The PDK used here is ASAP7 with modified .lib files: the timing, capacitance and power values were changed, while the .lef, .gds and wire RC files are unchanged. All results below are for the modified .lib, and differ from what the original PDK gives.

<file path="config.mk">
export PLATFORM = asap7
export DESIGN_NAME = turbo_rx_byte_pack
export DESIGN_NICKNAME = d
export VERILOG_FILES = /design/src/rtl/turbo_rx_byte_pack.sv
export SDC_FILE = /design/constraint.sdc
export NUM_CORES = 1
export LEC_CHECK = 0
export BC_NLDM_LIB_FILES = /design/modified/asap7sc7p5t_AO_RVT_FF_nldm_211120.lib /design/modified/asap7sc7p5t_INVBUF_RVT_FF_nldm_220122.lib /design/modified/asap7sc7p5t_OA_RVT_FF_nldm_211120.lib /design/modified/asap7sc7p5t_SIMPLE_RVT_FF_nldm_211120.lib /design/modified/asap7sc7p5t_SEQ_RVT_FF_nldm_220123.lib
export BUFFER_PORTS_ARGS = -buffer_cell BUFx2_ASAP7_75t_R
export CAP_MARGIN = 20
export CORE_ASPECT_RATIO = 0.5
export CORE_UTILIZATION = 55
export CORNER = BC
export CTS_CLUSTER_SIZE = 14
export DETAILED_ROUTE_END_ITERATION = 6
export GPL_ROUTABILITY_DRIVEN = 0
export PLACE_DENSITY_LB_ADDON = 0.05
export SLEW_MARGIN = 20
export SYNTH_ARGS = -nofsm -noshare
export SYNTH_HDL_FRONTEND = slang
export SYNTH_SLANG_ARGS = --single-unit
</file>
<file path="constraint.sdc">
# times in ps, capacitances in fF
create_clock -name clk -period 460 [get_ports clk]
set_input_delay 46 -clock clk [delete_from_list [all_inputs] [get_ports clk]]
set_output_delay 46 -clock clk [all_outputs]
set_load 2 [all_outputs]
</file>
<file path="src/rtl/turbo_rx_byte_pack.sv">
// turbo_rx_byte_pack: packs 2-bit deinterleaver symbols LSB-first into bytes behind a FWFT byte FIFO.
// Define TURBO_RX_BYTE_PACK_FRAME_EN to add per-byte dout_sop/dout_eop block markers.
module turbo_rx_byte_pack #(
    parameter int FIFO_DEPTH = 8,
    parameter int FIFO_AW    = 3
) (
    input  logic       clk,
    input  logic       n_rst,
    input  logic [1:0] pb_size,
    input  logic       start,
    input  logic [1:0] din,
    input  logic       din_vld,
    output logic [7:0] dout,
    output logic       dout_vld,
    input  logic       dout_rdy,
    output logic       busy,
    output logic       done,
    output logic       ovf_err,
    output logic       size_err
`ifdef TURBO_RX_BYTE_PACK_FRAME_EN
    ,
    output logic       dout_sop,
    output logic       dout_eop
`endif
);
`ifdef TURBO_RX_BYTE_PACK_FRAME_EN
    localparam int EW = 10;
`else
    localparam int EW = 8;
`endif
    typedef enum logic [1:0] {IDLE, COLLECT, DRAIN} state_t;
    state_t state_q, state_d;
    logic [10:0] len_q, len_d;
    logic [9:0] bcnt_q, bcnt_d;
    logic [1:0] ph_q, ph_d;
    logic [5:0] sh_q, sh_d;
    logic done_q, done_d, ovf_q, ovf_d, serr_q, serr_d;
    logic [EW-1:0] mem_q [FIFO_DEPTH];
    logic [EW-1:0] entry, head;
    logic [FIFO_AW-1:0] wptr_q, rptr_q;
    logic [FIFO_AW:0] cnt_q, cnt_d;
    logic wr_byte, wr_en, rd, full, last;
    assign full    = cnt_q[FIFO_AW];
    assign rd      = dout_vld && dout_rdy;
    assign wr_byte = state_q == COLLECT && din_vld && ph_q == 2'd3;
    // a read on the same edge frees the slot, so a write at full still fits
    assign wr_en   = wr_byte && (!full || rd);
    assign last    = {1'b0, bcnt_q} == len_q - 11'd1;
    assign cnt_d   = cnt_q + {{FIFO_AW{1'b0}}, wr_en} - {{FIFO_AW{1'b0}}, rd};
    assign head    = mem_q[rptr_q];
`ifdef TURBO_RX_BYTE_PACK_FRAME_EN
    assign entry    = {last, bcnt_q == 10'd0, din, sh_q};
    assign dout_sop = dout_vld && head[8];
    assign dout_eop = dout_vld && head[9];
`else
    assign entry    = {din, sh_q};
`endif
    assign dout_vld = |cnt_q;
    assign dout     = dout_vld ? head[7:0] : 8'd0;
    assign busy     = state_q != IDLE;
    assign done     = done_q;
    assign ovf_err  = ovf_q;
    assign size_err = serr_q;
    always_comb begin
        state_d = state_q;
        len_d   = len_q;
        bcnt_d  = bcnt_q;
        ph_d    = ph_q;
        sh_d    = sh_q;
        serr_d  = serr_q;
        done_d  = 1'b0;
        ovf_d   = ovf_q || (wr_byte && full && !rd);
        case (state_q)
            IDLE: begin
                if (start && pb_size == 2'd3) serr_d = 1'b1;
                else if (start) begin
                    len_d   = pb_size == 2'd0 ? 11'd16 : pb_size == 2'd1 ? 11'd136 : 11'd520;
                    bcnt_d  = 10'd0;
                    ph_d    = 2'd0;
                    state_d = COLLECT;
                end
            end
            COLLECT: begin
                if (din_vld) begin
                    ph_d = ph_q + 2'd1;
                    sh_d = {din, sh_q[5:2]};
                end
                // dropped bytes still count so block framing is preserved
                if (wr_byte) begin
                    bcnt_d = bcnt_q + 10'd1;
                    if (last) state_d = DRAIN;
                end
            end
            DRAIN: begin
                if (rd && cnt_q == (FIFO_AW+1)'(1)) begin
                    done_d  = 1'b1;
                    state_d = IDLE;
                end
            end
            default: state_d = IDLE;
        endcase
    end
    always_ff @(posedge clk or negedge n_rst) begin
        if (!n_rst) begin
            state_q <= IDLE;
            len_q   <= 11'd0;
            bcnt_q  <= 10'd0;
            ph_q    <= 2'd0;
            sh_q    <= 6'd0;
            done_q  <= 1'b0;
            ovf_q   <= 1'b0;
            serr_q  <= 1'b0;
            wptr_q  <= '0;
            rptr_q  <= '0;
            cnt_q   <= '0;
        end else begin
            state_q <= state_d;
            len_q   <= len_d;
            bcnt_q  <= bcnt_d;
            ph_q    <= ph_d;
            sh_q    <= sh_d;
            done_q  <= done_d;
            ovf_q   <= ovf_d;
            serr_q  <= serr_d;
            cnt_q   <= cnt_d;
            if (wr_en) wptr_q <= wptr_q + FIFO_AW'(1);
            if (rd) rptr_q <= rptr_q + FIFO_AW'(1);
        end
    end
    always_ff @(posedge clk) begin
        if (wr_en) mem_q[wptr_q] <= entry;
    end
endmodule

</file>
<file path="asap7_excerpts/config.mk">
# Some lines of asap7/config.mk
# A value set with ?= is a default, which the design's own settings replace.
export DONT_USE_CELLS          = *x1p*_ASAP7* *xp*_ASAP7*
export DONT_USE_CELLS          += SDF* ICG*
export IO_PLACER_H             ?= M4
export IO_PLACER_V             ?= M5
export MIN_ROUTING_LAYER       ?= M2
export MIN_CLK_ROUTING_LAYER   ?= M4
export MAX_ROUTING_LAYER       ?= M7
</file>
<file path="asap7_excerpts/tech.lef">
# Some lines of asap7/lef/asap7_tech_1x_201209.lef
LAYER M2
  TYPE ROUTING ;
  DIRECTION HORIZONTAL ;
  WIDTH 0.018 ;
  PITCH 0.045 0.036 ;
END M2
LAYER M3
  TYPE ROUTING ;
  DIRECTION VERTICAL ;
  PITCH 0.036 ;
  WIDTH 0.018 ;
END M3
LAYER M4
  TYPE ROUTING ;
  DIRECTION HORIZONTAL ;
  PITCH 0.048 ;
  WIDTH 0.024 ;
END M4
LAYER M5
  TYPE ROUTING ;
  DIRECTION VERTICAL ;
  PITCH 0.048 ;
  WIDTH 0.024 ;
END M5
LAYER M6
  TYPE ROUTING ;
  DIRECTION HORIZONTAL ;
  PITCH 0.064 ;
  WIDTH 0.032 ;
END M6
LAYER M7
  TYPE ROUTING ;
  DIRECTION VERTICAL ;
  PITCH 0.064 ;
  WIDTH 0.032 ;
  TYPE ROUTING ;
  DIRECTION VERTICAL ;
END M7
# Some lines of asap7/lef/asap7sc7p5t_28_R_1x_220121a.lef
SITE asap7sc7p5t
  CLASS CORE ;
  SIZE 0.054 BY 0.270 ;
END asap7sc7p5t
</file>
<file path="asap7_excerpts/setRC.tcl">
# Some lines of asap7/setRC.tcl
# kohm/um and fF/um, for estimates until the routed wires are extracted.
set_layer_rc -layer M2 -resistance 4.62311E-02 -capacitance 1.84542E-01
set_layer_rc -layer M3 -resistance 3.63251E-02 -capacitance 1.53955E-01
set_layer_rc -layer M4 -resistance 2.03083E-02 -capacitance 1.89434E-01
set_layer_rc -layer M5 -resistance 1.93005E-02 -capacitance 1.71593E-01
set_layer_rc -layer M6 -resistance 1.18619E-02 -capacitance 1.76146E-01
set_layer_rc -layer M7 -resistance 1.25311E-02 -capacitance 1.47030E-01
set_wire_rc -signal -resistance 3.23151E-02 -capacitance 1.73323E-01
set_wire_rc -clock -resistance 5.13971E-02 -capacitance 1.44549E-01
</file>
<file path="asap7_excerpts/modified/cells.lib">
/* Modified .lib (not the original ASAP7 values) */
/* Excerpt of the modified library that the flow read. Cells: for some kinds of gate, the type with
   the most instances after synthesis (run 1). Some cells of the worst setup path after synthesis
   (run 1) are included. Delay tables are given for some arcs of that path, cut to the rows and
   columns near its slews and loads. Where several tables fit an arc's edges, the slowest sets its
   delay; tables that set no delay on this path are left out. The other tables are samples, cut to
   their first index points. All files have the units and conditions of the first. Other cells,
   attributes and tables are omitted. */
/* /design/modified/asap7sc7p5t_AO_RVT_FF_nldm_211120.lib (modified) */
library (asap7sc7p5t_AO_RVT_FF_nldm_211120) {
  delay_model : table_lookup;
  capacitive_load_unit (1,ff);
  leakage_power_unit : "1pW";
  time_unit : "1ps";
  voltage_unit : "1V";
  nom_voltage : 0.77;
  lu_table_template (delay_template_7x7_x1) {
    variable_1 : input_net_transition;
    variable_2 : total_output_net_capacitance;
  }
  cell (AO21x1_ASAP7_75t_R) {
    area : 0.08748;
    leakage_power () {
      value : 142.706;
    }
    pin (Y) {
      direction : output;
      function : "(A1 * A2) + (B)";
      timing () {
        related_pin : "A1";
        timing_sense : positive_unate;
        timing_type : combinational;
        cell_rise (delay_template_7x7_x1) {
          index_1 ("5, 10, 20");
          index_2 ("0.72, 1.44, 2.88");
          values ( \
            "11.5672, 13.7011, 17.5232", \
            "12.3908, 14.5282, 18.3452", \
            "13.7545, 15.9309, 19.7886" \
          );
        }
      }
    }
    pin (A1) {
      direction : input;
      capacitance : 0.657208;
    }
    pin (A2) {
      direction : input;
      capacitance : 0.672223;
    }
    pin (B) {
      direction : input;
      capacitance : 0.672531;
    }
  }
}
/* /design/modified/asap7sc7p5t_INVBUF_RVT_FF_nldm_220122.lib (modified) */
library (asap7sc7p5t_INVBUF_RVT_FF_nldm_211120) {
  lu_table_template (delay_template_7x7_x1) {
    variable_1 : input_net_transition;
    variable_2 : total_output_net_capacitance;
  }
  cell (BUFx2_ASAP7_75t_R) {
    area : 0.0729;
    leakage_power () {
      value : 153.952;
    }
    pin (Y) {
      direction : output;
      function : "A";
      timing () {
        related_pin : "A";
        timing_sense : positive_unate;
        timing_type : combinational;
        cell_fall (delay_template_7x7_x1) {
          index_1 ("5, 10, 20, 40, 80");
          index_2 ("2.88, 5.76, 11.52, 23.04");
          values ( \
            "19.819, 24.6647, 33.481, 50.5736", \
            "21.9013, 26.7098, 35.5234, 52.6349", \
            "25.8818, 30.6937, 39.4538, 56.5559", \
            "32.0844, 37.0604, 45.9355, 63.0594", \
            "40.7262, 45.8393, 54.9601, 72.0386" \
          );
        }
      }
    }
    pin (A) {
      direction : input;
      capacitance : 0.611665;
    }
  }
  cell (INVx1_ASAP7_75t_R) {
    area : 0.04374;
    leakage_power () {
      value : 65.5586;
    }
    pin (Y) {
      direction : output;
      function : "!A";
      timing () {
        related_pin : "A";
        timing_sense : negative_unate;
        timing_type : combinational;
        cell_fall (delay_template_7x7_x1) {
          index_1 ("10, 20, 40");
          index_2 ("1.44, 2.88");
          values ( \
            "12.3019, 17.623", \
            "15.7483, 22.2563", \
            "20.1759, 28.9762" \
          );
        }
      }
    }
    pin (A) {
      direction : input;
      capacitance : 0.540136;
    }
  }
}
/* /design/modified/asap7sc7p5t_OA_RVT_FF_nldm_211120.lib (modified) */
library (asap7sc7p5t_OA_RVT_FF_nldm_211120) {
  lu_table_template (delay_template_7x7_x1) {
    variable_1 : input_net_transition;
    variable_2 : total_output_net_capacitance;
  }
  power_lut_template (power_template_7x7_x1) {
    variable_1 : input_transition_time;
    variable_2 : total_output_net_capacitance;
  }
  cell (OA21x2_ASAP7_75t_R) {
    area : 0.10206;
    leakage_power () {
      value : 239.154;
    }
    pin (Y) {
      direction : output;
      function : "(A1 * B) + (A2 * B)";
      timing () {
        related_pin : "A1";
        timing_sense : positive_unate;
        timing_type : combinational;
        cell_rise (delay_template_7x7_x1) {
          index_1 ("5, 10, 20");
          index_2 ("1.44, 2.88");
          values ( \
            "22.0921, 25.6666", \
            "24.1564, 27.7318", \
            "28.1142, 31.6527" \
          );
        }
      }
      internal_power () {
        related_pin : "B";
        when : "(!A1 * A2)";
        rise_power (power_template_7x7_x1) {
          index_1 ("5, 10, 20");
          index_2 ("1.44, 2.88");
          values ( \
            "0.172458, 0.180439", \
            "0.167772, 0.175223", \
            "0.163994, 0.169326" \
          );
        }
      }
    }
    pin (A1) {
      direction : input;
      capacitance : 0.500869;
    }
    pin (A2) {
      direction : input;
      capacitance : 0.525277;
    }
    pin (B) {
      direction : input;
      capacitance : 0.51542;
    }
  }
}
/* /design/modified/asap7sc7p5t_SIMPLE_RVT_FF_nldm_211120.lib (modified) */
library (asap7sc7p5t_SIMPLE_RVT_FF_nldm_250407) {
  lu_table_template (delay_template_7x7) {
    variable_1 : input_net_transition;
    variable_2 : total_output_net_capacitance;
  }
  power_lut_template (power_template_7x7) {
    variable_1 : input_transition_time;
    variable_2 : total_output_net_capacitance;
  }
  cell (AND2x2_ASAP7_75t_R) {
    area : 0.08748;
    cell_leakage_power : 205.626;
    leakage_power () {
      value : 205.626;
    }
    pin (Y) {
      direction : output;
      function : "(A * B)";
      timing () {
        related_pin : "A";
        timing_sense : positive_unate;
        timing_type : combinational;
        cell_rise (delay_template_7x7) {
          index_1 ("5, 10, 20");
          index_2 ("1.44, 2.88, 5.76");
          values ( \
            "21.8431, 25.5833, 32.0351", \
            "23.3011, 27.0377, 33.481", \
            "25.9031, 29.6595, 36.1219" \
          );
        }
      }
    }
    pin (A) {
      direction : input;
      capacitance : 0.458077;
    }
    pin (B) {
      direction : input;
      capacitance : 0.467379;
    }
  }
  cell (FAx1_ASAP7_75t_R) {
    area : 0.20412;
    cell_leakage_power : 162.882;
    leakage_power () {
      value : 162.882;
    }
    pin (CON) {
      direction : output;
      function : "(!A * !B) + (!A * !CI) + (!B * !CI)";
      timing () {
        related_pin : "B";
        timing_sense : negative_unate;
        timing_type : combinational;
        when : "(!A * CI)";
        cell_rise (delay_template_7x7) {
          index_1 ("10, 20, 40");
          index_2 ("0.72, 1.44");
          values ( \
            "14.0307, 17.3783", \
            "16.5678, 19.9148", \
            "21.0666, 25.0217" \
          );
        }
      }
    }
    pin (SN) {
      direction : output;
      function : "(A * B * !CI) + (A * !B * CI) + (!A * B * CI) + (!A * !B * !CI)";
    }
    pin (A) {
      direction : input;
      capacitance : 1.87982;
    }
    pin (B) {
      direction : input;
      capacitance : 2.06262;
    }
    pin (CI) {
      direction : input;
      capacitance : 1.51919;
    }
  }
  cell (NAND2x1_ASAP7_75t_R) {
    area : 0.08748;
    cell_leakage_power : 140.934;
    leakage_power () {
      value : 140.934;
    }
    pin (Y) {
      direction : output;
      function : "(!A) + (!B)";
      internal_power () {
        related_pin : "B";
        rise_power (power_template_7x7) {
          index_1 ("5, 10");
          index_2 ("0.72, 1.44");
          values ( \
            "0.3341, 0.365279", \
            "0.304719, 0.33177" \
          );
        }
      }
    }
    pin (A) {
      direction : input;
      capacitance : 1.0574;
    }
    pin (B) {
      direction : input;
      capacitance : 1.05894;
    }
  }
  cell (NAND3x1_ASAP7_75t_R) {
    area : 0.16038;
    pin (Y) {
      direction : output;
      function : "(!A) + (!B) + (!C)";
      timing () {
        related_pin : "C";
        timing_sense : negative_unate;
        timing_type : combinational;
        cell_rise (delay_template_7x7) {
          index_1 ("20, 40");
          index_2 ("1.44, 2.88, 5.76");
          values ( \
            "20.8595, 25.5063, 34.5532", \
            "27.818, 33.3111, 42.6979" \
          );
        }
      }
    }
    pin (A) {
      direction : input;
      capacitance : 1.39227;
    }
    pin (B) {
      direction : input;
      capacitance : 1.35432;
    }
    pin (C) {
      direction : input;
      capacitance : 1.30674;
    }
  }
  cell (NOR2x1_ASAP7_75t_R) {
    area : 0.08748;
    cell_leakage_power : 115.141;
    leakage_power () {
      value : 115.141;
    }
    pin (Y) {
      direction : output;
      function : "(!A * !B)";
      timing () {
        related_pin : "A";
        timing_sense : negative_unate;
        timing_type : combinational;
        cell_rise (delay_template_7x7) {
          index_1 ("5, 10");
          index_2 ("0.72, 1.44");
          values ( \
            "8.78647, 11.2328", \
            "10.3647, 12.8891" \
          );
        }
      }
    }
    pin (A) {
      direction : input;
      capacitance : 0.969602;
    }
    pin (B) {
      direction : input;
      capacitance : 0.982729;
    }
  }
  cell (OR3x1_ASAP7_75t_R) {
    area : 0.08748;
    cell_leakage_power : 178.376;
    leakage_power () {
      value : 178.376;
    }
    pin (Y) {
      direction : output;
      function : "(A) + (B) + (C)";
    }
    pin (A) {
      direction : input;
      capacitance : 0.581789;
    }
    pin (B) {
      direction : input;
      capacitance : 0.545736;
    }
    pin (C) {
      direction : input;
      capacitance : 0.575179;
    }
  }
  cell (OR4x1_ASAP7_75t_R) {
    area : 0.10206;
    pin (Y) {
      direction : output;
      function : "(A) + (B) + (C) + (D)";
      timing () {
        related_pin : "C";
        timing_sense : positive_unate;
        timing_type : combinational;
        cell_fall (delay_template_7x7) {
          index_1 ("20, 40");
          index_2 ("0.72, 1.44");
          values ( \
            "32.6523, 36.0335", \
            "36.163, 39.6721" \
          );
        }
      }
    }
    pin (A) {
      direction : input;
      capacitance : 0.584668;
    }
    pin (B) {
      direction : input;
      capacitance : 0.546144;
    }
    pin (C) {
      direction : input;
      capacitance : 0.544977;
    }
    pin (D) {
      direction : input;
      capacitance : 0.561094;
    }
  }
  cell (TIEHIx1_ASAP7_75t_R) {
    area : 0.04374;
    cell_leakage_power : 2.04969;
    leakage_power () {
      value : 2.04969;
    }
    pin (H) {
      direction : output;
      function : "1";
    }
  }
  cell (XNOR2x2_ASAP7_75t_R) {
    area : 0.16038;
    cell_leakage_power : 257.79;
    leakage_power () {
      value : 257.79;
    }
    pin (Y) {
      direction : output;
      function : "(A * B) + (!A * !B)";
      timing () {
        related_pin : "B";
        timing_sense : non_unate;
        timing_type : combinational;
        cell_rise (delay_template_7x7) {
          index_1 ("10, 20");
          index_2 ("1.44, 2.88");
          values ( \
            "35.2318, 38.9028", \
            "39.4993, 43.1681" \
          );
        }
      }
    }
    pin (A) {
      direction : input;
      capacitance : 0.800858;
    }
    pin (B) {
      direction : input;
      capacitance : 0.750612;
    }
  }
}
/* /design/modified/asap7sc7p5t_SEQ_RVT_FF_nldm_220123.lib (modified) */
library (asap7sc7p5t_SEQ_RVT_FF_nldm_220123) {
  lu_table_template (delay_template_7x7) {
    variable_1 : input_net_transition;
    variable_2 : total_output_net_capacitance;
  }
  power_lut_template (passive_power_template_7x1) {
    variable_1 : input_transition_time;
  }
  cell (DFFASRHQNx1_ASAP7_75t_R) {
    area : 0.37908;
    pin (QN) {
      direction : output;
      function : "IQN";
      timing () {
        related_pin : "CLK";
        timing_sense : non_unate;
        timing_type : rising_edge;
        cell_fall (delay_template_7x7) {
          index_1 ("5, 10");
          index_2 ("2.88, 5.76, 11.52");
          values ( \
            "49.0944, 59.2094, 75.522", \
            "50.7092, 60.8211, 77.1331" \
          );
        }
      }
    }
    pin (CLK) {
      direction : input;
      capacitance : 0.432711;
    }
    pin (D) {
      direction : input;
      capacitance : 0.536149;
    }
    pin (RESETN) {
      direction : input;
      capacitance : 0.690502;
    }
    pin (SETN) {
      direction : input;
      capacitance : 1.00144;
    }
    ff (IQN,IQNN) {
      clear : "!SETN";
      clocked_on : "CLK";
      next_state : "!D";
      preset : "!RESETN";
    }
  }
  cell (DFFHQNx1_ASAP7_75t_R) {
    area : 0.2916;
    leakage_power () {
      value : 179.331;
    }
    pin (QN) {
      direction : output;
      function : "IQN";
    }
    pin (CLK) {
      direction : input;
      capacitance : 0.448929;
      internal_power () {
        when : "(!D * !QN)";
        fall_power (passive_power_template_7x1) {
          index_1 ("5, 10");
          values ( \
            "0.832129, 0.825412" \
          );
        }
      }
    }
    pin (D) {
      direction : input;
      capacitance : 0.534361;
    }
    ff (IQN,IQNN) {
      clocked_on : "CLK";
      next_state : "!D";
    }
  }
}
</file>
(results with the modified .lib)
After elaboration in Yosys (flattened, before gate mapping)
Memories as Yosys holds them, arrays and structs flattened.
Index checks and enable logic that the tools add are counted.
- equal/unequal tests: 13
- bitwise gates (word level): 1
- mux-type cells: 21
- reduce and logical (&&, ||, !) cells: 23
- $add $sub $neg: 7
- operator list (kind ; number):
    $mux W10 ; 5
    $pmux W10 S2 ; 1
    $mux W2 ; 8
    $ne A2 B2 Y1 const B ; 6
    $eq A10 B11 Y1 ; 1
    $sub A11 B1 Y11 const B ; 1
    $add A10 B1 Y10 const B ; 1
    $logic_and A1 B1 Y1 ; 8
    $mux W8 ; 1
    $reduce_and A4 Y1 ; 2
    $add A3 B1 Y3 const B ; 2
    $eq A2 B2 Y1 const B ; 3
    $pmux W2 S3 ; 1
    $reduce_and A5 Y1 ; 1
    $add A4 B1 Y4 ; 1
    $eq A2 B1 Y1 const B ; 2
    $eq A4 B1 Y1 const B ; 1
    $logic_not A2 Y1 ; 2
    $mux W1 ; 4
    $pmux W2 S2 ; 1
    $reduce_and A2 Y1 ; 2
    $reduce_bool A2 Y1 ; 2
    $reduce_or A4 Y1 ; 1
    $sub A4 B1 Y4 ; 1
    5 further kinds ; 7
- register bits: 44
- bits in writable memories: 64
- memories kept: 1
- memories (name ; depth ; bits a word ; read ports ; clocked after memory_dff ; wr ports ; RTL line ; text):
    mem_q ; 8 ; 8 ; 1 ; 0 ; 1 ; 38 ; logic [EW-1:0] mem_q [FIFO_DEPTH];

Longest topological paths before layout
Gate-level depths: netlist (run 1).
- depth after elaboration: 6
- gate-level depth with buffers: 9
- depth with buffers taken out: 7

Least setup slack after synthesis (run 1)
No wires, ideal clock.
- path type: reg2reg
- start point: reg state_q[0]
- end point: reg cnt_q[2]
- arrival: 291.0 ps
- library setup time: 15.8 ps
- cell stages (with the launch flop): 9
- period minus slack after synthesis: 306.7 ps
- slack: 153.3 ps
- path through: DFFASRHQNx1 BUFx2 OR4x1 BUFx2 NAND3x1 INVx1 FAx1 XNOR2x2 XNOR2x2
- cells in the longest elaborated chain, start to end: 6
- RTL lines (item ; RTL line ; text):
    start: declaration ; 32 ; state_t state_q, state_d;
    start signal: assignment ; 117 ; state_q <= state_d;
    $eq A2 B1 Y1 ; 45 ; assign wr_byte = state_q == COLLECT && din_vld && ph_q == 2'd3;
    $logic_and A1 B1 Y1 (2 in series) ; 45 ;
    $logic_and A1 B1 Y1 ; 47 ; assign wr_en = wr_byte && (!full || rd);
    $add A4 B1 Y4 ; 49 ; assign cnt_d = cnt_q + {{FIFO_AW{1'b0}}, wr_en} - {{FIFO_AW{1'b0}}, rd};
    $sub A4 B1 Y4 ; 49 ;
    via cnt_d[2] ; 41 ; logic [FIFO_AW:0] cnt_q, cnt_d;
    end signal: assignment ; 125 ; cnt_q <= cnt_d;
    end: declaration ; 41 ;
The timed path passes the listed nets, and every way through them passes these cells.
A chain may end at the register's enable or synchronous reset.

Worst setup path after layout (run 1)
- start point: reg rptr_q[1]
- end point: out dout[5]
- cells in the longest elaborated chain, start to end: 2
- RTL lines (item ; RTL line ; text):
    start: declaration ; 40 ; logic [FIFO_AW-1:0] wptr_q, rptr_q;
    start signal: assignment ; 127 ; if (rd) rptr_q <= rptr_q + FIFO_AW'(1);
    $mem_v2 Z8 W8 ; -- ;
    $mux W8 ; 59 ; assign dout = dout_vld ? head[7:0] : 8'd0;
    end: declaration ; 13 ; output logic [7:0] dout,
No other way between the ends.

The excerpt's cells in the synthesized netlist (run 1)
- instances and area (cell type ; number ; area of all instances (sq um)):
    NAND2x1 ; 66 ; 5.774
    DFFHQNx1 ; 64 ; 18.662
    INVx1 ; 58 ; 2.537
    AND2x2 ; 45 ; 3.937
    OA21x2 ; 39 ; 3.980
    DFFASRHQNx1 ; 37 ; 14.026
    AO21x1 ; 33 ; 2.887
    BUFx2 ; 26 ; 1.895
    NOR2x1 ; 22 ; 1.925
    OR3x1 ; 17 ; 1.487
    XNOR2x2 ; 14 ; 2.245
    OR4x1 ; 8 ; 0.816
    NAND3x1 ; 2 ; 0.321
    FAx1 ; 1 ; 0.204
    TIEHIx1 ; 1 ; 0.044
    other types (22) ; 130 ; 15.017
    all cells ; 563 ; 75.758

Worst setup path after synthesis (run 1), arc by arc
No wires, ideal clock.
- path type: reg2reg
- clock arrival at the launching flip-flop: 0.0 ps
- arc by arc (cell type ; pins ; edge in and out ; input transition (ps) ; fanout ; output load (fF) ; arc delay (ps) ; output arrival (ps)):
    DFFASRHQNx1 ; CLK -> QN ; rise -> fall ; 0.0 ; 3 ; 5.12 ; 55.4 ; 55.4
    BUFx2 ; A -> Y ; fall -> fall ; 39.3 ; 10 ; 5.78 ; 36.9 ; 92.2
    OR4x1 ; C -> Y ; fall -> fall ; 23.1 ; 1 ; 0.61 ; 32.7 ; 124.9
    BUFx2 ; A -> Y ; fall -> fall ; 11.5 ; 7 ; 5.88 ; 27.5 ; 152.4
    NAND3x1 ; C -> Y ; fall -> rise ; 22.3 ; 3 ; 1.66 ; 22.4 ; 174.8
    INVx1 ; A -> Y ; rise -> fall ; 25.8 ; 1 ; 2.06 ; 20.1 ; 194.9
    FAx1 ; B -> CON ; fall -> rise ; 24.8 ; 1 ; 0.80 ; 18.0 ; 213.0
    XNOR2x2 ; A -> Y ; rise -> fall ; 24.1 ; 1 ; 0.68 ; 44.6 ; 257.6
    XNOR2x2 ; B -> Y ; fall -> rise ; 11.1 ; 1 ; 0.54 ; 33.4 ; 291.0
- arrival: 291.0 ps
- data required time: 444.2 ps
- slack: 153.3 ps

(results with the modified .lib)
==> summary.md, run 1 <==
| Metric | Value |
|---|---|
| WS Path Type | flop to primary output |
| CP max stage delay | 95 ps |
| Synth Warn # | 1 |
| Max Buffers Root-to-Sink | 2 |
| M3 WL | 630 µm |
| Initial Util | 0.566 |
| Final instance area | 79.0 µm² |
| Max-slew violations | 0 |
| Layout area overhead | 4.29% |
| Vias | 4813 |
| Post-CTS Setup Bufs | 0 |
| Crit path max-delay family | compound AO/OA/AOI/OAI gates |
| Max Cap Violations | 0 |
| FF+latch area | 32.7 µm² |
| Crit path cell chain | INVx1, OA211x2, OR3x1, OA211x2, BUFx2 |
| Die ar. | 192 µm² |
| Congestion Overflow GR | 0 |
| Static Leakage | 86.2 nW |
| Ant. Diodes | 0 |
| Vias in the first global route | 4233 |
| GRT Overall Usage | 0.0896 |
| Setup TNS | 0 ps |
| Async SR Flop Fraction | 0.366 |
| Post-route ant nets | 0 |
| CTS tree | built |
| R2R setup slack | 109 ps |
| CP required | 414 ps |
| I/O Pins | 22 |
| Post-Syn Area | 75.8 µm² |
| H-tree depth | 3 |
| Slowest-stage cell, CP | DFFASRHQNx1 |
| IO buf count | 21 |
| Fraction of layout cells with a size suffix above 1 | 0.308 |
| Synth unique cells | 37 |
| Setup-failing EPs final | 0 |
| Peak supply drop | 5250 µV |
| Die width | 18.6 µm |
| Core area | 134 µm² |
| Crit path buf inv count | 2 |
| Post-route setup slack | 32.7 ps |
| Routed length on M2 | 605 µm |
| Nets | 603 |
| M4 routed WL | 110 µm |
| Period utilization | 0.929 |
| Sink Count | 101 |
| Most numerous cell on the critical path | OA211x2 |
| Area occupied by multi-input gates | 36.6 µm² |
| PD cells | 15200 nW/µm² |
| DRC viols | 0 |
| Skew final | 4.39 ps |
| Iteration-0 DRC Markers | 109 |
| Hold Path End | len_q[7] |
| Min-delay src | pb_size[0] |
| Hold WS | 3.26 ps |
| Worst-path clk slew | 26 ps |
| Status | finished, final reports clean |
| FMAX | 2.34 GHz |
| Slew margin rel. | 0.500 |
| Reg2reg path depth | 7 |
| R2r endpoint | cnt_q[2] |
| DP Wirelength | 952 µm |
| Crit start category | flop |
| CP max FO | 21 |
| CTS resizes | 0 |
| Min cycle time layout | 427 ps |
| Mapped Cells | 563 |
| Crit Reg-Reg Startpoint | state_q[1] |
| Pre-antenna DRT Iters | 4 |
| Die Y | 10.3 µm |
| Setup WS pre-CTS | 104 ps |
| Number of fill cells | 728 |
| Total wire length | 1.36 mm |
| Sequential fraction of the synthesis area | 0.431 |
| Dpl cell area | 77.2 µm² |
| Largest net degree at the start of global routing | 38 |
| Design Power | 0.00120 W |
| Data arrival, critical path | 381 ps |
| First-pass GRT wire length | 2.19 mm |
| Worst hold path class | input port to flop |
| Clock root cell | BUFx4 |
| CTS buffer count | 9 |
| Final Hold Viols | 0 |
| Rows | 30 |
| Routed len/inst | 2.07 µm |
| Vias per cell | 7.31 |
| Hold Buf Count CTS | 0 |
| Syn_area_per_cell | 0.135 µm² |
| RSZ-0062 raised after global routing | false |
| Worst-Skew Late Latency | 64 ps |
| Number of synthesized register bits | 101 |
| Hold path depth | 3 |
| Worst Tran Pin Value | 160 ps |
| Setup crit end kind | primary output |
| Synth Flop Type | DFFHQNx1 |
## flip-flops by register name, summed over array words and instances (netlist names)
name,flops
bcnt_q,10
cnt_q,4
done,1
len_q,4
mem_q,64
ovf_err,1
ph_q,2
rptr_q,3
sh_q,6
size_err,1
state_q,2
wptr_q,3
## cells in the mapped netlist (2+ instances only)
cell | instances | area (µm²)
BUFx2 | 26 | 1.90
DFFASRHQNx1 | 37 | 14.0
AO21x1 | 33 | 2.89
NAND2x1 | 66 | 5.77
OA21x2 | 39 | 3.98
OR4x1 | 8 | 0.816
OR2x2 | 2 | 0.175
XNOR2x2 | 14 | 2.25
OR5x1 | 4 | 0.467
AO21x2 | 2 | 0.204
AND4x1 | 6 | 0.612
BUFx3 | 5 | 0.437
INVx1 | 58 | 2.54
OAI22x1 | 2 | 0.292
OR3x1 | 17 | 1.49
AND4x2 | 5 | 0.583
OAI21x1 | 8 | 0.933
AND2x2 | 45 | 3.94
NAND3x1 | 2 | 0.321
DFFHQNx1 | 64 | 18.7
OA211x2 | 33 | 3.85
BUFx6f | 6 | 0.875
BUFx5 | 4 | 0.467
AND3x1 | 14 | 1.22
AOI21x1 | 30 | 3.50
NOR2x1 | 22 | 1.92
## routing by layer
layer,global-route usage,vias to the layer above,share of wire
M7,0,-,0
M6,0,0,0
M5,0.0140,0,0.013
M4,0.0248,22,0.081
M3,0.166,225,0.46
M2,0.233,2676,0.44
M1,-,1890,-
## power by group
part           switching, W  total, W  internal [W]  leakage [nW]
clock              0.000104  0.000161     0.0000568          2.23
combinational      0.000209  0.000450      0.000241          67.9
sequential         0.000108  0.000587      0.000479          16.1
total              0.000421   0.00120      0.000777          86.2
## kinds of logic after synthesis
kind of cell             after synthesis  synth area share
other                                  1          0.000577
AND/OR/NAND/NOR                      194             0.237
XOR/XNOR                              14            0.0296
buffers and inverters                101            0.0849
flip-flops                           101             0.431
adder cells (fa/ha/maj)                1           0.00269
AO/OA/AOI/OAI                        151             0.214
## through the flow
stage               instances  utilization
floorplan                 599            -
global placement          642        0.577
detailed placement        642        0.577
CTS                       658        0.590
global route              658        0.590
finish                    658        0.590
## worst max path at each step
stage / startpoint / endpoint / slack [ps] / cells after the start
after global routing: rptr_q[1] / dout[5] / 18 / 5
after global placement: rptr_q[1] / dout[3] / 108 / 5
final: rptr_q[1] / dout[5] / 33 / 5
after CTS: rptr_q[1] / dout[5] / 33 / 5
after floorplan: state_q[0] / cnt_q[2] / 153 / 8
after detailed placement: rptr_q[1] / dout[5] / 104 / 5
## final cells by class
type / count / share of cell area
Timing Repair Buffer: 24 / 0.0227
Multi-Input combinational cell: 360 / 0.463
Clock inverter: 6 / 0.00904
Clock buffer: 10 / 0.0138
Inverter: 60 / 0.0349
Tap cell: 60 / 0.0221
Sequential cell: 101 / 0.414
Tie cell: 37 / 0.0205
## worst reg2reg max path: stages (launching register included)
cell and delay [ps]:
DFFASRHQNx1 78, INVx1 44, OR4x1 60, NAND3x1 33
INVx1 23, FAx1 19, XNOR2x2 45, XNOR2x2 34
## placed cells by master, fill, tap and decap left out
cell	count
NAND2x1	66
DFFHQNx1	64
INVx1	59
AND2x2	45
OA21x2	39
DFFASRHQNx1	37
TIEHIx1	37
AO21x1	33
OA211x2	33
AOI21x1	30
NOR2x1	22
BUFx2	21
OR3x1	17
AND3x1	14
XNOR2x2	14
BUFx4	9
OR4x1	8
OAI21x1	8
AND4x1	6
AND4x2	5
OR5x1	4
BUFx3	3
OR2x2	2
NAND3x1	2
INVx3	2
OAI22x1	2
AO21x2	2
INVx4	2
OR2x6	1
INVx8	1
AND5x2	1
AO221x1	1
AO32x1	1
OA22x2	1
AOI22x1	1
NOR3x1	1
FAx1	1
INVx5	1
BUFx8	1
CKINVDCx5p33	1
(Power assumes the default switching activity.)
==> run 2, diff against run 1 <==
--- a/config.mk
+++ b/config.mk
@@ -5,6 +5,7 @@
 export SDC_FILE = /design/constraint.sdc
 export NUM_CORES = 1
 export LEC_CHECK = 0
+export ABC_AREA = 1
 export BC_NLDM_LIB_FILES = /design/modified/asap7sc7p5t_AO_RVT_FF_nldm_211120.lib /design/modified/asap7sc7p5t_INVBUF_RVT_FF_nldm_220122.lib /design/modified/asap7sc7p5t_OA_RVT_FF_nldm_211120.lib /design/modified/asap7sc7p5t_SIMPLE_RVT_FF_nldm_211120.lib /design/modified/asap7sc7p5t_SEQ_RVT_FF_nldm_220123.lib
 export BUFFER_PORTS_ARGS = -buffer_cell BUFx2_ASAP7_75t_R
 export CAP_MARGIN = 20
(results with the modified .lib)
==> summary.md, run 2 <==
| Metric | Value |
|---|---|
| Crit Reg-Reg Startpoint | state_q[0] |
| Min cycle time layout | 354 ps (-73.1 ps) |
| CP max stage delay | 79 ps (-15 ps) |
| Fraction of layout cells with a size suffix above 1 | 0.167 (-0.141) |
| Syn_area_per_cell | 0.135 µm² (+0.46%) |
| CTS buffer count | 9 (unchanged) |
| First-pass GRT wire length | 2.09 mm (-4.5%) |
| Final Hold Viols | 0 (unchanged) |
| Worst Tran Pin Value | 143 ps (-17.0 ps) |
| R2R setup slack | 117 ps (+8 ps) |
| Iteration-0 DRC Markers | 135 (+24%) |
| Data arrival, critical path | 308 ps (-73 ps) |
| GRT Overall Usage | 0.0879 (-0.00163) |
| Status | finished, final reports clean |
| Die ar. | 189 µm² (-1.1%) |
| Number of synthesized register bits | 101 (unchanged) |
| Post-synth top cells | AO21x1 (112), NOR2x1 (95), DFFHQNx1 (64) |
| Rows | 30 (unchanged) |
| M2 GRT Util | 0.224 (-0.00975) |
| Total wire length | 1.28 mm (-6.5%) |
| Post-route ant nets | 0 (unchanged) |
| Largest net degree at the start of global routing | 38 (unchanged) |
| DRC viols | 0 (unchanged) |
| IO buf count | 21 (unchanged) |
| GR M3 Demand/Resource | 0.163 (-0.00319) |
| Post-Syn Area | 74.8 µm² (-1.3%) |
| Slew margin rel. | 0.553 (+0.0531) |
| H-tree depth | 3 (unchanged) |
| Skew final | 4.68 ps (+0.294 ps) |
| Biggest regs | mem_q: 64 flops, bcnt_q: 10 flops, sh_q: 6 flops |
| CP max FO | 16 (-24%) |
| Slowest-stage cell, CP | DFFASRHQNx1 |
| Static Leakage | 72.1 nW (-16%) |
| Sequential fraction of the synthesis area | 0.437 (+0.00581) |
| Max-slew violations | 0 (unchanged) |
| Compound-gate portion of the synthesized area | 0.250 (+0.0358) |
| Crit path buf inv count | 1 (-1) |
| Nets | 617 (+2.3%) |
| Max reg flops | 64 (unchanged) |
| Worst-Skew Late Latency | 65 ps (about the same) |
| Reg2reg path depth | 11 (+4) |
| Worst hold path class | input port to asynchronous set/reset pin |
| FMAX | 2.82 GHz (+21%) |
| Most frequent cells in the layout | AO21x1 (112), NOR2x1 (95), DFFHQNx1 (64) |
| DP Cell Count | 654 (+1.9%) |
| Die width | 18.5 µm (-0.59%) |
| Crit path cell chain | NAND2x1, OA211x2, AOI221x1, BUFx2 |
| Synth Warn # | 1 (unchanged) |
| Worst-path clk slew | 28 ps (+2 ps) |
| Max Cap Violations | 0 (unchanged) |
| Simple-gate area share of the yosys netlist | 0.230 (-0.00676) |
| Vias in the first global route | 4290 (+1.3%) |
| RSZ-0062 raised after global routing | false |
| CP required | 414 ps (about the same) |
| Setup crit end kind | primary output |
| Mapped Cells | 553 (-1.8%) |
| I/O Pins | 22 (unchanged) |
| CTS tree | built |
| Layout area overhead | 8.39% |
| Congestion Overflow GR | 0 (unchanged) |
| Top reg by flops | mem_q |
| Period utilization | 0.770 (-0.159) |
| Setup TNS | 0 ps (unchanged) |
| Initial Util | 0.562 (-0.00385) |
| DP Wirelength | 884 µm (-7.1%) |
| Peak supply drop | 8360 µV (+59%) |
| Count leader, synth | AO21x1 |
| Post-synthesis adder-cell area fraction | 0.00273 (+0.0000363) |
| Largest family of logic cells by synthesized area | compound AO/OA/AOI/OAI gates |
| Pre-antenna DRT Iters | 4 (unchanged) |
| Ant. Diodes | 0 (unchanged) |
| Vias per cell | 6.92 (-5.4%) |
| WS Path Type | flop to primary output |
| PD cells | 21500 nW/µm² (+42%) |
| Vias | 4651 (-3.4%) |
| Setup-failing EPs final | 0 (unchanged) |
| CTS resizes | 0 (unchanged) |
| Async SR Flop Fraction | 0.366 (unchanged) |
| Max Buffers Root-to-Sink | 2 (unchanged) |
| Yosys top cell area share | 0.250 (+0.00332) |
| Most common cell after layout, fill and taps aside | AO21x1 |
| M4 Usage GRT | 0.0253 (+0.000488) |
| Sink Count | 101 (unchanged) |
| Synth Flop Type | DFFHQNx1 |
| Number of fill cells | 743 (+2.1%) |
| Final Non-Filler Cells | 672 (+2.1%) |
| Synth area leaders | DFFHQNx1 (25%), DFFASRHQNx1 (19%), AO21x1 (13%), NOR2x1 (11%), NAND2x1 (5.9%) |
| Routed len/inst | 1.90 µm (-8.4%) |
| Crit start category | flop |
| Core area | 133 µm² (-0.65%) |
| Post-synth top area cell | DFFHQNx1 |
| Synth unique cells | 33 (-11%) |
| Clock root cell | BUFx4 |
| Grt peak-use layer | M2 |
| R2r endpoint | cnt_q[2] |
| Die Y | 10.2 µm (-0.53%) |
| Crit path max-delay family | flip-flops |
| Xor/xnor share of the synthesized area | 0.0150 (-0.0146) |
## run 2: cell count changes after synthesis, moves of 11 or more
cell      change
AOI221x1     +11
XNOR2x2      -13
BUFx2        -13
NAND2x1      -16
OA211x2      -17
OR3x1        -16
NOR2x1       +73
AO21x1       +79
OA21x2       -34
AOI21x1      -21
AND2x2       -43
## run 2: metal layers
layer | wire length [µm] | vias up
M1 | - | 1886
M2 | 582 | 2559
M3 | 566 | 187
M4 | 109 | 19
M5 | 17 | 0
M6 | 0 | 0
M7 | 0 | -
## run 2: how the worst max path moves through the flow
stage | start | end | slack (ps) | cells after the start
4_1_cts | rptr_q[0] | dout[3] | 104 | 4
5_1_grt | rptr_q[0] | dout[4] | 90 | 4
2_1_floorplan | state_q[0] | cnt_q[2] | 159 | 11
6_report | rptr_q[0] | dout[4] | 106 | 4
3_5_place_dp | state_q[1] | cnt_q[2] | 120 | 10
3_3_place_gp | state_q[1] | cnt_q[2] | 125 | 10
## run 2: worst reg2reg max path, delay by kind of cell (launching register included)
family                     cells  stage delay [ps]
AOI/OAI and AO/OA              1               17
xor gates and xnor gates       1               47
adders and majority gates      1               16
buffers and inverters          4               84
DFF                            1               56
and+or+nand+nor                4              112
## run 2: what timing repair did
| item | in CTS | in global routing |
|---|---|---|
| hold buffers | 1 | 1 |
| setup buffers | 0 | 0 |
| hold endpoints to repair | 1 | 1 |
## run 2: cell families (layout without fill, tap and decap cells)
kind of cell / Yosys count / in the layout
simple gates: 182 / 182
xor+xnor: 7 / 7
other cells: 1 / 37
buf+inv: 84 / 107
flops: 101 / 101
fa+ha+maj: 1 / 1
compound gates: 177 / 177
## run 2: where the power goes
group	internal, W	total [W]	switching, W
Combinational	0.000360	0.000752	0.000392
Clock	0.0000967	0.000211	0.000114
Sequential	0.000654	0.000781	0.000127
Total	0.00111	0.00174	0.000633
## run 2: layout make-up
type,instances,area [µm²],area share
Tap cell,60,1.75,0.0216
Tie cell,37,1.62,0.0200
Sequential cell,101,32.7,0.403
Inverter,64,2.86,0.0353
Clock inverter,4,1.06,0.0131
Timing Repair Buffer,27,2.03,0.0250
Clock buffer,12,1.82,0.0225
Multi-Input combinational cell,367,37.2,0.459
## run 2: per-stage QoR
stage / hold WS (ps) / worst slack [ps] / total power (W) / util / cell area [µm²]
after detailed placement: 41.2 / 120 / 0.00155 / 0.587 / 78.0
after global routing: 4.48 / 90.1 / 0.00181 / 0.609 / 81.0
final: 3.35 / 106 / 0.00174 / 0.609 / 81.0
after CTS: 1.37 / 104 / 0.00175 / 0.609 / 80.9
after global placement: 40.6 / 125 / 0.00155 / 0.587 / 78.0
after floorplan: 28.3 / 159 / 0.00144 / - / 76.3
==> run 3, diff against run 2 <==
==> constraint.sdc (replaced) <==
# times in ps, capacitances in fF
create_clock -name clk -period 325 [get_ports clk]
set_input_delay 32.5 -clock clk [delete_from_list [all_inputs] [get_ports clk]]
set_output_delay 32.5 -clock clk [all_outputs]
set_load 2 [all_outputs]
(results with the modified .lib)
==> summary.md, run 3 (synthesis gave the netlist of run 2 again) <==
| Metric | Value |
|---|---|
| M4 routed WL | 100 µm (-8.3%) |
| Congestion Overflow GR | 0 (unchanged) |
| Sequential Power Share | 0.441 (-0.007) |
| Die ar. | 189 µm² (unchanged) |
| Initial Util | 0.562 (unchanged) |
| PD cells | 30400 nW/µm² (+41%) |
| Post-CTS Setup Bufs | 0 (unchanged) |
| Reg2reg path depth | 10 (-1) |
| Largest net degree at the start of global routing | 38 (unchanged) |
| Status | finished, final reports clean |
| Slowest-stage cell, CP | DFFASRHQNx1 |
| Gate power share | 0.434 (+0.003) |
| Vias in the first global route | 4278 (-0.28%) |
| Worst-Skew Late Latency | 66 ps (about the same) |
| Period utilization | 0.954 |
| R2r endpoint | cnt_q[2] |
| Most frequent cells in the layout | AO21x1 (112), NOR2x1 (95), DFFHQNx1 (64) |
| CTS buffer count | 9 (unchanged) |
| Sw Ratio | 0.360 (-0.00311) |
| Die Y | 10.2 µm (unchanged) |
| Final core utilization | 0.616 (+0.00680) |
| Area occupied by multi-input gates | 37.2 µm² (unchanged) |
| Setup crit end kind | primary output |
| Crit start category | flop |
| CTS tree | built |
| Slew margin rel. | 0.558 (+0.00479) |
| WS Path Type | flop to primary output |
| CP required | 293 ps (-121 ps) |
| Worst hold path class | input port to asynchronous set/reset pin |
| Total wire length | 1.24 mm (-3.0%) |
| Vias per cell | 6.92 (about the same) |
| Data arrival, critical path | 277 ps (-31 ps) |
| Core area | 133 µm² (unchanged) |
| Most common cell after layout, fill and taps aside | AO21x1 |
| Sink Count | 101 (unchanged) |
| R2R setup slack | 37 ps (-80 ps) |
| CP max FO | 16 (unchanged) |
| Skew final | 6.17 ps (+1.49 ps) |
| I/O Pins | 22 (unchanged) |
| Setup TNS | 0 ps (unchanged) |
| Worst Tran Pin Value | 142 ps (-1.53 ps) |
| Post-route ant nets | 0 (unchanged) |
| H-tree depth | 3 (unchanged) |
| Clock root cell | BUFx4 |
| Layout area overhead | 9.60% |
| Pre-antenna DRT Iters | 4 (unchanged) |
| Peak supply drop | 12100 µV (+45%) |
| Vias | 4732 (+1.7%) |
| Hold WS | 3.51 ps (+0.166 ps) |
| Nets | 629 (+1.9%) |
| Worst-path clk slew | 27 ps (about the same) |
| Number of fill cells | 742 (-0.13%) |
| Max-slew violations | 0 (unchanged) |
| Internal power | 0.00159 W (+43%) |
| Rows | 30 (unchanged) |
| Iteration-0 DRC Markers | 145 (+7.4%) |
| Ant. Diodes | 0 (unchanged) |
| RSZ-0062 raised after global routing | false |
| Fraction of layout cells with a size suffix above 1 | 0.183 (+0.0160) |
| DP Wirelength | 877 µm (-0.84%) |
| Top reg by flops | mem_q |
| Setup-failing EPs final | 0 (unchanged) |
| Die width | 18.5 µm (unchanged) |
| Max Buffers Root-to-Sink | 2 (unchanged) |
| Min cycle time layout | 310 ps |
| GRT Overall Usage | 0.0856 (-0.00235) |
| Crit path cell chain | INVx1, NAND2x1, OA211x2, AOI221x1, BUFx2 |
| Routed len/inst | 1.81 µm (-4.7%) |
| FMAX | 3.23 GHz |
| First-pass GRT wire length | 2.04 mm (-2.1%) |
| Static Leakage | 73.6 nW (+2.0%) |
| IO buf count | 21 (unchanged) |
| Final Hold Viols | 0 (unchanged) |
| CP max stage delay | 52 ps (-27 ps) |
| DRC viols | 0 (unchanged) |
| Max reg flops | 64 (unchanged) |
| M3 WL | 550 µm (-2.8%) |
| Clock share of power | 0.124 (+0.003) |
| Biggest regs | mem_q: 64 flops, bcnt_q: 10 flops, sh_q: 6 flops |
| Crit Reg-Reg Startpoint | state_q[1] |
| Psw | 0.000896 W (+42%) |
| Max Cap Violations | 0 (unchanged) |
| FF+latch area | 32.7 µm² (unchanged) |
| Routed length on M2 | 567 µm (-2.6%) |
==> run 3: worst max-delay path: cells and delay by family, from the launching register on <==
family                 cells  cell delay, ps
AOI/OAI and AO/OA          2              63
DFF                        1              52
and+or+nand+nor            1              48
buffers and inverters      2              46
==> run 3: power by group through the flow <==
stage / combinational [W] / sequential, W / clock (W)
after floorplan: 0.000938 / 0.00110 / 0
after CTS: 0.00108 / 0.00110 / 0.000314
after global placement: 0.00107 / 0.00112 / 0
after global routing: 0.00114 / 0.00111 / 0.000326
final: 0.00108 / 0.00110 / 0.000309
after detailed placement: 0.00108 / 0.00112 / 0
==> run 3: metrics by stage <==
step	instance area (µm²)	power, W	setup WS [ps]	instances
after CTS	81.9	0.00250	9.93	684
final	81.9	0.00249	15.0	684
after global routing	81.9	0.00258	4.31	684
after detailed placement	78.4	0.00220	39.3	659
after floorplan	76.3	0.00203	23.6	589
after global placement	78.4	0.00219	44.6	659
==> run 3: worst max-delay path by stage <==
stage / slack, ps / cells after the start / start / end
5_1_grt: 4 / 5 / rptr_q[1] / dout[2]
6_report: 15 / 5 / rptr_q[1] / dout[4]
4_1_cts: 10 / 6 / rptr_q[0] / dout[2]
2_1_floorplan: 24 / 11 / state_q[0] / cnt_q[2]
3_3_place_gp: 45 / 10 / state_q[1] / cnt_q[2]
3_5_place_dp: 39 / 11 / state_q[0] / cnt_q[2]
==> run 3: area by class of cell <==
type                            instances  share of cell area
Multi-Input combinational cell        367               0.454
Timing Repair Buffer                   39              0.0367
Sequential cell                       101               0.399
Inverter                               64              0.0349
Clock inverter                          4             0.00997
Tap cell                               60              0.0214
Tie cell                               37              0.0198
Clock buffer                           12              0.0244
==> run 3: metal layers <==
metal | share of wire | GRT usage | vias to the layer above
M1 | - | - | 1910
M2 | 0.46 | 0.218 | 2599
M3 | 0.44 | 0.160 | 197
M4 | 0.081 | 0.0247 | 26
M5 | 0.016 | 0.0141 | 0
M6 | 0 | 0 | 0
M7 | 0 | 0 | -
==> run 3: timing repair <==
action | CTS | global route
hold buffers | 9 | 0
setup endpoints to repair | 0 | 1
gates resized for setup | 0 | 1
endpoints found under the hold margin | 56 | 0
